[config.mk]
export PLATFORM = ihp-sg13g2
export DESIGN_NAME = serial_frame_loader
export DESIGN_NICKNAME = d
export VERILOG_FILES = /design/src/rtl/serial_frame_loader.sv
export SDC_FILE = /design/constraint.sdc
export NUM_CORES = 1
export LEC_CHECK = 0
export ABC_AREA = 1
export BUFFER_PORTS_ARGS = -buffer_cell sg13g2_buf_2
export CAP_MARGIN = 20
export CORE_MARGIN = 18
export CORE_UTILIZATION = 58
export DETAILED_ROUTE_END_ITERATION = 8
export GPL_TIMING_DRIVEN = 0
export PLACE_DENSITY = 0.82
export SLEW_MARGIN = 25
export SYNTH_ARGS = -nofsm -noshare
export SYNTH_HDL_FRONTEND = slang
export SYNTH_SLANG_ARGS = --single-unit
[constraint.sdc]
create_clock -name i_clk -period 1.4 [get_ports i_clk]
set_input_delay 0 -clock i_clk [delete_from_list [all_inputs] [get_ports i_clk]]
set_output_delay 0 -clock i_clk [all_outputs]
set_load 0.05 [all_outputs]
[src/rtl/serial_frame_loader.sv]
// Serial frame loader: captures a dynamic and a static word on START and shifts them
// MSB-first to the shift-register generator, then strobes a commit and pulses DONE.
module serial_frame_loader #(
  parameter int SIZESRDYN  = 16,
  parameter int SIZESRSTAT = 88,
  parameter int SIZECNT    = 7
) (
  input  logic                  i_clk,
  input  logic                  i_rst,
  input  logic                  i_start,
  input  logic                  i_abort,
  input  logic [SIZESRDYN-1:0]  i_dyn_data,
  input  logic [SIZESRSTAT-1:0] i_stat_data,
  output logic                  o_seldyn,
  output logic                  o_selstat,
  output logic                  o_sdata,
  output logic                  o_busy,
  output logic                  o_done,
  output logic [2:0]            o_dbg_state
);

  typedef enum logic [2:0] {
    S_IDLE   = 3'd0,
    S_DYN    = 3'd1,
    S_STAT   = 3'd2,
    S_COMMIT = 3'd3,
    S_FIN    = 3'd4
  } state_t;

  localparam logic [SIZECNT-1:0] DYN_LAST  = SIZECNT'(SIZESRDYN - 1);
  localparam logic [SIZECNT-1:0] STAT_LAST = SIZECNT'(SIZESRSTAT - 1);

  state_t                r_state;
  logic [SIZECNT-1:0]    r_cnt;
  logic [SIZESRDYN-1:0]  r_dyn;
  logic [SIZESRSTAT-1:0] r_stat;

  // Shadows shift left so the next bit to send is always the MSB; the
  // counter only decides when a phase ends.
  always_ff @(posedge i_clk) begin
    if (i_rst) begin
      r_state   <= S_IDLE;
      r_cnt     <= '0;
      r_dyn     <= '0;
      r_stat    <= '0;
      o_seldyn  <= 1'b0;
      o_selstat <= 1'b0;
      o_sdata   <= 1'b0;
      o_busy    <= 1'b0;
      o_done    <= 1'b0;
    end else begin
      case (r_state)
        S_IDLE: begin
          o_done <= 1'b0;
          if (i_start) begin
            r_state   <= S_DYN;
            r_cnt     <= DYN_LAST;
            r_dyn     <= {i_dyn_data[SIZESRDYN-2:0], 1'b0};
            r_stat    <= i_stat_data;
            o_seldyn  <= 1'b1;
            o_selstat <= 1'b0;
            o_sdata   <= i_dyn_data[SIZESRDYN-1];
            o_busy    <= 1'b1;
          end
        end
        S_DYN: begin
          if (i_abort) begin
            r_state   <= S_IDLE;
            r_cnt     <= '0;
            o_seldyn  <= 1'b0;
            o_selstat <= 1'b0;
            o_sdata   <= 1'b0;
            o_busy    <= 1'b0;
          end else if (r_cnt == '0) begin
            // Switch selects in the same edge: a cycle with both low would
            // make the generator reload its registers.
            r_state   <= S_STAT;
            r_cnt     <= STAT_LAST;
            r_stat    <= {r_stat[SIZESRSTAT-2:0], 1'b0};
            o_seldyn  <= 1'b0;
            o_selstat <= 1'b1;
            o_sdata   <= r_stat[SIZESRSTAT-1];
          end else begin
            r_cnt   <= r_cnt - 1'b1;
            r_dyn   <= {r_dyn[SIZESRDYN-2:0], 1'b0};
            o_sdata <= r_dyn[SIZESRDYN-1];
          end
        end
        S_STAT: begin
          if (i_abort) begin
            r_state   <= S_IDLE;
            r_cnt     <= '0;
            o_seldyn  <= 1'b0;
            o_selstat <= 1'b0;
            o_sdata   <= 1'b0;
            o_busy    <= 1'b0;
          end else if (r_cnt == '0) begin
            r_state   <= S_COMMIT;
            o_seldyn  <= 1'b1;
            o_selstat <= 1'b0;
            o_sdata   <= 1'b0;
          end else begin
            r_cnt   <= r_cnt - 1'b1;
            r_stat  <= {r_stat[SIZESRSTAT-2:0], 1'b0};
            o_sdata <= r_stat[SIZESRSTAT-1];
          end
        end
        S_COMMIT: begin
          r_state   <= i_abort ? S_IDLE : S_FIN;
          o_seldyn  <= 1'b0;
          o_selstat <= 1'b0;
          o_sdata   <= 1'b0;
          o_busy    <= 1'b0;
          o_done    <= ~i_abort;
        end
        S_FIN: begin
          r_state <= S_IDLE;
          o_done  <= 1'b0;
        end
        default: begin
          r_state   <= S_IDLE;
          r_cnt     <= '0;
          o_seldyn  <= 1'b0;
          o_selstat <= 1'b0;
          o_sdata   <= 1'b0;
          o_busy    <= 1'b0;
          o_done    <= 1'b0;
        end
      endcase
    end
  end

  assign o_dbg_state = r_state;

endmodule

# After elaboration in Yosys (flattened, before gate mapping)
# Cells that the tools add are included.
[op_classes]
bitwise_logic = 3
muxes = 40
add_sub_neg = 1
n_eq_ne = 14
n_reduce_logical = 13
[ops]
columns = ["operator", "count"]
rows = [
  ["$mux W88", 5],
  ["$pmux W88 S3", 1],
  ["$mux W16", 3],
  ["$mux W7", 5],
  ["$pmux W16 S2", 1],
  ["$pmux W7 S4", 1],
  ["$mux W3", 6],
  ["$mux W1", 12],
  ["$ne A2 B2 Y1 const B", 6],
  ["$pmux W1 S4", 3],
  ["$pmux W3 S4", 1],
  ["$ne A3 B3 Y1 const B", 3],
  ["$reduce_and A3 Y1", 3],
  ["$reduce_and A4 Y1", 2],
  ["$logic_not A7 Y1", 1],
  ["$sub A7 B1 Y7 const B", 1],
  ["$eq A3 B2 Y1 const B", 2],
  ["$reduce_and A6 Y1", 1],
  ["$reduce_or A2 Y1", 2],
  ["$eq A3 B1 Y1 const B", 1],
  ["$eq A3 B3 Y1 const B", 1],
  ["$logic_not A3 Y1", 1],
  ["$not A1 Y1", 3],
  ["$pmux W1 S3", 1],
  ["other kinds (5)", 5],
]
[word_totals]
reg_bits = 119
elab_cells = 80
out_inout_bits = 8

# Logic depth before layout (Yosys ltp)
# Gate-level depths: netlist of the first run.
[logic_depth]
ltp_word = 4
ltp_mapped = 14
depth_no_buf = 10

# Worst setup path before layout of the first run
# No wires, ideal clock.
[synth_path]
path_kind = "register to register"
start = "reg r_state[1] (netlist: o_dbg_state[1])"
end = "reg r_stat[11]"
arrival_ns = 1.351
stages_incl_launch_ff = 14
n_path_buf = 6
path_slack_ns = -0.071
period_less_slack_ns = 1.471
cell_sequence = "dfrbpq_1 > buf_4 > nor3_1 > buf_1 > a22oi_1 > nand2_1 > a21oi_2 > buf_8 > nand2_2 > buf_8 > buf_16 > buf_8 > nand2_1 > nor2b_1"
[synth_between]
elab_chain_cells = 3
elab_cells_between_ends = 11
cone_classes = "eq/ne (7); mux (1); reduce/logical (3)"
[synth_rtl]
columns = ["item", "line_no", "text"]
rows = [
  ["from (decl)", "33", "state_t r_state;"],
  ["from (signal assigned)", "109", "r_state <= i_abort ? S_IDLE : S_FIN;"],
  ["$eq A3 B2 Y1 (tied with other cells)", "52", "case (r_state)"],
  ["$ne A2 B2 Y1 (no source line) or $reduce_bool A3 Y1 (tied branches)", "--", ""],
  ["$reduce_and A6 Y1 (no source line)", "--", ""],
  ["to (signal assigned)", "59", "r_stat <= i_stat_data;"],
  ["to (signal assigned)", "79", "r_stat <= {r_stat[SIZESRSTAT-2:0], 1'b0};"],
  ["to (signal assigned)", "104", "r_stat <= {r_stat[SIZESRSTAT-2:0], 1'b0};"],
  ["to (decl)", "36", "logic [SIZESRSTAT-1:0] r_stat;"],
]
# Parallel ways exist; a longest one is shown, timed or not.
# A chain may end at the register's enable or synchronous reset.

# Worst setup path in the final report of the first run
[layout_path]
start = "reg r_cnt[0]"
end = "reg r_stat[58]"
[layout_between]
elab_chain_cells = 3
elab_cells_between_ends = 4
cone_classes = "eq/ne (2); reduce/logical (2)"
[layout_rtl]
columns = ["item", "line_no", "text"]
rows = [
  ["from (decl)", "34", "logic [SIZECNT-1:0] r_cnt;"],
  ["from (signal assigned)", "84", "r_cnt <= r_cnt - 1'b1;"],
  ["from (signal assigned)", "103", "r_cnt <= r_cnt - 1'b1;"],
  ["$logic_not A7 Y1 *", "74, 97", ""],
  ["$ne A2 B2 Y1 (no source line)", "--", ""],
  ["$reduce_and A6 Y1 (no source line) *", "--", ""],
]
# Mark *: on every way between the ends. The rest lies on a longest branch, timed or not.

==> run_results.csv, run 1 <==
group,metric,value,unit
synth,synth_warnings,1,
worst_setup_path,arrival,1.92,ns
finish,seq_area,5790,um^2
finish,layout.nets,1612,
routing,antenna_left,0,
timing,relSlewSlack,89.9,%
die,ios,116,
synth,synth_cells,996,
power,power,25.6,mW
timing,tightestPinTransition,0.253,ns
global_route,antenna_found_initial,0,
timing,fin_skew,0.0103,ns
hold_path,holdPathStages,5,
hold_path,hp-class,"in -> reg",
worst_setup_path,ff2ff_path_depth,15,
timing,tns,-17.40,ns
finish,diodes,0,
global_route,overflow,0,
worst_setup_path,critPathLaunchType,"register",
timing,fmax,600,MHz
clock_tree,cts-buffers-inserted,49,
finish,mostFrequentLayoutCell,"buf_2",
clock_tree,cts_buffer_depth,3,
worst_setup_path,crit_type,"reg -> reg",
worst_setup_path,end_kind,"register",
synth,ys_ff_latch,118,
routing,drt_wl_total,49000,um
worst_setup_path,cp.required,1.66,ns
finish,multi_input_area,6280,um^2
clock_tree,insertion_delay,0.38,ns
die,taps,0,
power,power_density,1220,nW/um^2
synth,synth_cell_types,24,
synth,mappedNetlistArea,12900,um^2
timing,setup_ws,-0.268,ns
placement,io_buffers,114,
timing,drv_fanout,1,
synth,seq_area_frac_synth,44.7,%
routing,wl_per_cell,32.4,um
finish,drive_gt1_share,28.0,%
run,maxCapViolCount,0,
finish,finalNonFillerCells,1513,
placement,dp_cells,1291,
synth,synth_top_area_share,44.7,%
clock_tree,cts_tree,"built",
clock_tree,clock-sinks,118,
global_route,grt.total_usage,15.4,%
timing,rsz0062_at_grt,"true",
worst_setup_path,reg2reg_slack,-0.27,ns
power,ir_drop,0.0359,V
die,dieHeight,185,um
synth,avgSynthCellArea,13.0,um^2
timing,min_period,1.67,ns
finish,final_cell_mix,"149 x buf_2, 136 x nand2_1, 118 x tiehi",
die,die_x,185,um
global_route,grt_max_degree,17,
finish,filler_cell_count,344,
routing,first_iter_violations,1182,
clock_tree,cts-root-buf,"buf_8",
outcome,violations,"max-fanout violations, negative setup slack",
routing,first_pass_iters,5,
routing,via_per_inst,6.51,
die,die-area,34400,um^2
power,cellLeakagePower,355,nW
synth,yosysTopAreaCell,"dfrbpq_1",
outcome,outcome,"complete, but fails checks",
routing,drc_errors,0,
placement,post-dp-hpwl,19500,um
die,initial_core_util,59.0,%
finish,synthToLayoutAreaGrowth,61.5,%
clock_tree,h-tree-depth,5,
timing,period_share,119,%
clock_tree,path_clk_slew,0.03,ns
timing,finalMaxSlewViolations,0,
routing,vias,9843,
global_route,grt_pass1_wl,60100,um
global_route,grt_pass1_vias,8625,
die,core_area,21900,um^2
die,rows,39,
synth,synth_area_leaders,"dfrbpq_1 45%, nand2_1 11%, nor2b_1 8.6%",
timing,setup_viol,110,
placement,gp_congestion,0.508,
worst_setup_path,worst-path-max-fanout,8,
timing,report.final.hold_viol_count,0,
timing,holdWs,0.0703,ns
==> flip-flops by register name, summed over array words and instances, names as in the netlist <==
register and count:
o_busy 1, o_dbg_state 3, o_done 1, o_sdata 1, o_seldyn 1, o_selstat 1
r_cnt 7, r_dyn 15, r_stat 88
==> kinds of logic (layout without fill, tap and decap cells) <==
| logic type | Yosys count | count (layout) | share of synthesized area [%] |
|---|---|---|---|
| flip-flops | 118 | 118 | 44.7 |
| XOR/XNOR | 2 | 2 | 0.224 |
| buffers and inverters | 179 | 579 | 10.6 |
| other | 1 | 118 | 0.0561 |
| AND/OR/NAND/NOR | 569 | 569 | 35.5 |
| AO/OA/AOI/OAI | 127 | 127 | 8.96 |
==> synthesized netlist by cell type <==
cell type  instances
nand2_1          201
nor2b_1          123
nor2_1           120
a21oi_1          119
dfrbpq_1         118
inv_1            105
nand3_1           90
buf_1             28
buf_2             25
nor3_1            24
buf_4             14
o21ai_1            6
buf_8              5
nand2b_1           5
nand2_2            2
nor2_2             2
xnor2_1            2
a21oi_2            1
a22oi_1            1
and2_1             1
buf_16             1
inv_2              1
nor2b_2            1
tiehi              1
==> metrics by stage <==
stage	setup slack (ns)	util, %	instance area [um^2]
floorplan	0.0250	-	13800
global placement	-0.104	67.6	14800
detailed placement	-0.581	69.7	15300
CTS	-0.121	91.6	20100
global route	-0.342	95.3	20900
finish	-0.268	95.3	20900
==> layer usage <==
layer | vias up | wire length [um] | global-route usage, %
Metal1 | 4111 | - | -
Metal2 | 4651 | 23000 | 41.5
Metal3 | 1053 | 17400 | 20.2
Metal4 | 28 | 8380 | 2.75
Metal5 | - | 170 | 0
==> critical path, cell delays in order, from the launching register on <==
cell and delay, ns:
dfrbpq_2 0.18, nor2_2 0.07, nand3_1 0.16, nor2b_2 0.10
nand3_1 0.10, buf_4 0.11, a21oi_2 0.08, buf_8 0.10
buf_2 0.08, buf_8 0.09, buf_8 0.07, buf_8 0.07
buf_8 0.08, nand3_1 0.12, nand2_1 0.09, nor2b_1 0.06
==> where the power goes <==
group          total (mW)  switching (mW)  internal (mW)
sequential           6.75           0.393           6.36
combinational        13.9            6.77           7.09
clock                4.98            1.56           3.42
==> timing repair <==
action                                  in CTS  in global routing
hold buffers                               107                  0
pin swaps                                    9                 22
setup buffers                               51                 22
resized for setup                          192                134
hold endpoints to repair                   115                  0
endpoints found under the setup margin     106                114
gates cloned                                 0                  0
==> worst paths after layout <==
kind | start | endpoint
worst max-delay path | r_cnt[0]$_SDFFE_PP0P_ | r_stat[58]$_SDFFE_PP0P_
worst min-delay path | i_start | o_selstat$_SDFFE_PP0P_
worst max register to register | r_cnt[0]$_SDFFE_PP0P_ | r_stat[58]$_SDFFE_PP0P_
worst min register to register | o_seldyn$_SDFFE_PP0P_ | o_seldyn$_SDFFE_PP0P_
==> cell type report <==
cell class	instances	share of cell area [%]
timing repair buffer	346	23.0
multi-input combinational	698	30.1
tie	118	4.10
buffer	67	4.81
inverter	106	2.81
clock inverter	10	0.260
clock buffer	50	7.23
sequential	118	27.7
Note: power is estimated with default switching activity, not from simulation.
==> run 2, diff against run 1 <==
Settings changed: BUFFER_PORTS_ARGS -buffer_cell sg13g2_buf_2 to unset, CORE_UTILIZATION 58 to 63, DONT_BUFFER_PORTS set to 1, GPL_ROUTABILITY_DRIVEN set to 0.
==> run_results.csv, run 2 <==
group,metric,value,unit
outcome,outcome,"stopped before the end",
outcome,lastStage,"4_1_cts",
outcome,error,"[ERROR DPL-0033] detailed placement checks failed during check placement.",
clock_tree,h-tree-depth,5,
synth,synth_most_common_cell,"nand2_1",
clock_tree,postCtsSetupRepairBufs,52,
die,rows,37,
placement,dp_cells,1177,
clock_tree,cts-root-buf,"buf_8",
placement,io_buffers,0,
clock_tree,cts_buffer_depth,3,
clock_tree,clock-sinks,118,
placement,dp_slack,-0.627,ns
synth,synth_warnings,1,
clock_tree,postCtsHoldBufs,108,
die,ios,116,
clock_tree,cts-buffers-inserted,49,
die,initial_core_util,64.7,%
synth,yosysTopAreaCell,"dfrbpq_1",
synth,synth_cell_types,24,
die,dieHeight,179,um
clock_tree,post_cts_resized,301,
synth,mappedNetlistArea,12900,um^2
synth,synth_cells,996,
synth,synth_area_leaders,"dfrbpq_1 45%, nand2_1 11%, nor2b_1 8.6%",
synth,ys_ff_latch,118,
synth,synth_common_cells,"201 x nand2_1, 123 x nor2b_1, 120 x nor2_1",
synth,synth_top_area_share,44.7,%
die,die_x,179,um
synth,seq_area_frac_synth,44.7,%
synth,synth_ff_type,"dfrbpq_1",
placement,post-dp-hpwl,19300,um
synth,avgSynthCellArea,13.0,um^2
run 2: kinds of logic after synthesis:
kind of cell / share of synthesized area (%)
AOI/OAI and AO/OA: 8.96
xor gates and xnor gates: 0.224
buffers and inverters: 10.6
DFF: 44.7
other: 0.0561
and+or+nand+nor: 35.5
run 2: metrics by stage:
step	setup TNS [ns]	cell area (um^2)
after floorplan	0	13800
after global placement	-15.39	13800
after detailed placement	-42.70	14300
==> run 3, diff against run 2 <==
Settings changed: CORE_UTILIZATION 63 to 40, PLACE_DENSITY 0.82 to unset, PLACE_DENSITY_LB_ADDON set to 0.15.
==> run_results.csv, run 3 (synthesized netlist as in run 1, its figures left out) <==
group,metric,value,unit
outcome,outcome,"complete, but fails checks",
outcome,violations,"max-fanout violations, negative setup slack",
finish,final_cell_mix,"180 x nand2_1, 118 x tiehi, 114 x a21oi_1",
finish,multi_input_area,6190,um^2
hold_path,min_from,"i_start",
routing,antenna_left,0,
global_route,antenna_found_initial,0,
worst_setup_path,cp.required,1.65,ns
worst_setup_path,crit_path_top_delay_cell,"dfrbpq_2",
routing,via_per_inst,5.18,
power,cellLeakagePower,913,nW
finish,drive_gt1_share,20.7,%
worst_setup_path,r2r-start,"o_dbg_state[1]$_SDFFE_PP0P_",
finish,layout.nets,1492,
global_route,grt_pass1_vias,7327,
routing,first_iter_violations,248,
die,ios,116,
hold_path,hp-class,"in -> reg",
clock_tree,insertion_delay,0.38,ns
hold_path,min_delay_worst_endpoint,"o_busy$_SDFFE_PP0P_",
global_route,grt_max_degree,17,
timing,tns,-10.06,ns
die,rows,47,
finish,mostFrequentLayoutCell,"nand2_1",
worst_setup_path,arrival,1.82,ns
routing,wl_per_cell,22.3,um
worst_setup_path,reg2reg_slack,-0.17,ns
global_route,overflow,0,
timing,rsz0062_at_grt,"true",
timing,finalMaxSlewViolations,0,
routing,first_pass_iters,4,
die,core_area,31900,um^2
hold_path,holdPathStages,5,
finish,filler_cell_count,1625,
routing,drt_wl_total,31100,um
timing,holdWs,0.0381,ns
clock_tree,path_clk_slew,0.02,ns
timing,tightestPinTransition,0.253,ns
worst_setup_path,crit_type,"reg -> reg",
die,taps,0,
finish,seq_area,5790,um^2
timing,drv_fanout,1,
worst_setup_path,max_stage_delay,0.27,ns
timing,setup_ws,-0.173,ns
routing,vias,7218,
die,initial_core_util,40.6,%
clock_tree,cts-buffers-inserted,49,
timing,period_share,112,%
die,dieHeight,216,um
power,power,24.6,mW
worst_setup_path,r2r-end,"r_stat[19]$_SDFFE_PP0P_",
placement,io_buffers,0,
die,die_x,216,um
finish,top_register,"r_stat",
clock_tree,cts_tree,"built",
timing,setup_viol,98,
timing,report.final.hold_viol_count,0,
worst_setup_path,worst-path-max-fanout,8,
run,maxCapViolCount,0,
worst_setup_path,worst-path-buf-inv,8,
power,ir_drop,0.0373,V
clock_tree,cts-root-buf,"buf_8",
worst_setup_path,crit_family,"buffers and inverters",
placement,post-dp-hpwl,20500,um
timing,relSlewSlack,89.9,%
global_route,grt.total_usage,8.84,%
clock_tree,h-tree-depth,5,
worst_setup_path,end_kind,"register",
timing,fmax,636,MHz
finish,synthToLayoutAreaGrowth,57.6,%
worst_setup_path,ff2ff_path_depth,15,
clock_tree,cts_buffer_depth,3,
power,power_density,1210,nW/um^2
global_route,grt_pass1_wl,47500,um
die,die-area,46600,um^2
finish,top_regs,"r_stat: 88 flops, r_dyn: 15 flops, r_cnt: 7 flops",
worst_setup_path,critPathLaunchType,"register",
finish,diodes,0,
routing,drc_errors,0,
clock_tree,clock-sinks,118,
worst_setup_path,cp_cell_sequence,"buf_8 > buf_8 > nor3_2 > a22oi_1 > nand2_1 > a21oi_2 > buf_8 > nand2_2 > buf_8 > buf_16 > buf_16 > buf_16 > buf_16 > nand2_2 > nor2b_1",
finish,largest_reg_flops,88,
timing,min_period,1.57,ns
timing,fin_skew,0.0171,ns
-- run 3: layer usage --
layer | wire length (um) | share of wire (%) | GRT usage (%) | up-vias
Metal3 | 13400 | 43 | 14.4 | 131
Metal2 | 17000 | 55 | 21.7 | 3196
Metal5 | 0 | 0 | 0 | -
Metal4 | 645 | 2.1 | 0 | 0
Metal1 | - | - | - | 3891
-- run 3: metrics by stage --
stage	std cells	utilization [%]	cell area (um^2)	setup WS (ns)
2_1_floorplan	1113	-	13800	0.0250
3_3_place_gp	1113	43.3	13800	-0.240
3_5_place_dp	1177	44.7	14300	-0.660
4_1_cts	1392	61.7	19700	-0.182
5_1_grt	1393	63.9	20400	-0.273
6_report	1393	63.9	20400	-0.173
-- run 3: where the power goes --
group / internal [mW] / total, mW / switching [mW]
Combinational: 7.75 / 13.0 / 5.22
Sequential: 6.36 / 6.79 / 0.432
Clock: 3.41 / 4.81 / 1.40
Total: 17.5 / 24.6 / 7.06
-- run 3: worst max path at each step --
stage	cells after the start	from	endpoint
after floorplan	13	o_dbg_state[1]$_SDFFE_PP0P_	r_stat[11]$_SDFFE_PP0P_
after global placement	11	o_dbg_state[1]$_SDFFE_PP0P_	r_stat[56]$_SDFFE_PP0P_
after detailed placement	14	o_dbg_state[2]$_SDFFE_PP0P_	r_stat[22]$_SDFFE_PP0P_
after CTS	15	o_dbg_state[1]$_SDFFE_PP0P_	r_stat[16]$_SDFFE_PP0P_
after global routing	15	o_dbg_state[1]$_SDFFE_PP0P_	r_stat[19]$_SDFFE_PP0P_
final	15	o_dbg_state[1]$_SDFFE_PP0P_	r_stat[19]$_SDFFE_PP0P_
-- run 3: worst min-delay path, stage by stage --
cell and delay, ns:
inv_1 0.05, o21ai_1 0.08, buf_1 0.11, a21oi_1 0.09, nor2_1 0.04
-- run 3: area by class of cell --
class / count / share of cell area, %
repair buffers: 224 / 20.0
plain buffers: 69 / 6.47
clock buffers: 50 / 7.41
inverters: 106 / 2.87
tie cells: 118 / 4.20
flip-flops and latches: 118 / 28.4
multi-input cells: 698 / 30.4
clock inverters: 10 / 0.267
-- run 3: what timing repair did --
item,CTS,global route
hold buffers,107,0
endpoints found under the setup margin,110,115
pin swaps,19,23
setup buffers,56,14
endpoints found under the hold margin,118,0
gates resized for setup,263,101
==> run 4, diff against run 3 <==
Settings changed: CORE_UTILIZATION 40 to 63.
==> run_results.csv, run 4 <==
group,metric,value,unit
placement,io_buffers,0,
synth,mappedNetlistArea,12900,um^2
global_route,grt_max_degree,17,
die,initial_core_util,64.7,%
synth,synth_cells,996,
synth,synth_ff_type,"dfrbpq_1",
die,ios,116,
clock_tree,cts-buffers-inserted,49,
clock_tree,h-tree-depth,5,
synth,avgSynthCellArea,13.0,um^2
synth,synth_warnings,1,
clock_tree,cts_buffer_depth,3,
placement,place_area,14300,um^2
synth,synth_most_common_cell,"nand2_1",
outcome,lastStage,"5_1_grt",
synth,ys_ff_latch,118,
clock_tree,clock-sinks,118,
die,die_x,179,um
synth,seq_area_frac_synth,44.7,%
synth,yosysTopAreaCell,"dfrbpq_1",
outcome,error,"[ERROR DPL-0038] Utilization greater than 100%, impossible to legalize",
synth,synth_area_leaders,"dfrbpq_1 45%, nand2_1 11%, nor2b_1 8.6%",
die,rows,37,
synth,synth_common_cells,"201 x nand2_1, 123 x nor2b_1, 120 x nor2_1",
die,dieHeight,179,um
timing,grt-worst-endpoint,"r_stat[16]$_SDFFE_PP0P_/D",
placement,dp_slack,-0.602,ns
synth,synth_top_area_share,44.7,%
clock_tree,cts-root-buf,"buf_8",
placement,post-dp-hpwl,19100,um
timing,worst_path_end_type,"sequential cell input",
synth,synth_cell_types,24,
outcome,outcome,"stopped before the end",
[run 4: cell counts after synthesis]
Identical to the previous run, type by type.
[run 4: what timing repair did]
action	4_1_cts
hold endpoints to repair	118
pin swaps	26
endpoints found under the setup margin	106
setup buffers	77
hold buffers	107
resized for setup	205
[run 4: cell families after synthesis]
logic type             after synthesis  synth area share (%)
other                                1                0.0561
flip-flops                         118                  44.7
AND/OR/NAND/NOR                    569                  35.5
AO/OA/AOI/OAI                      127                  8.96
XOR/XNOR                             2                 0.224
buffers and inverters              179                  10.6
[run 4: through the flow]
stage,util (%),TNS [ns],std cells,hold slack [ns]
2_1_floorplan,-,0,1113,0.132
3_3_place_gp,69.0,-14.83,1113,0.169
3_5_place_dp,71.3,-40.11,1177,0.168
4_1_cts,96.5,-3.49,1406,0.0286
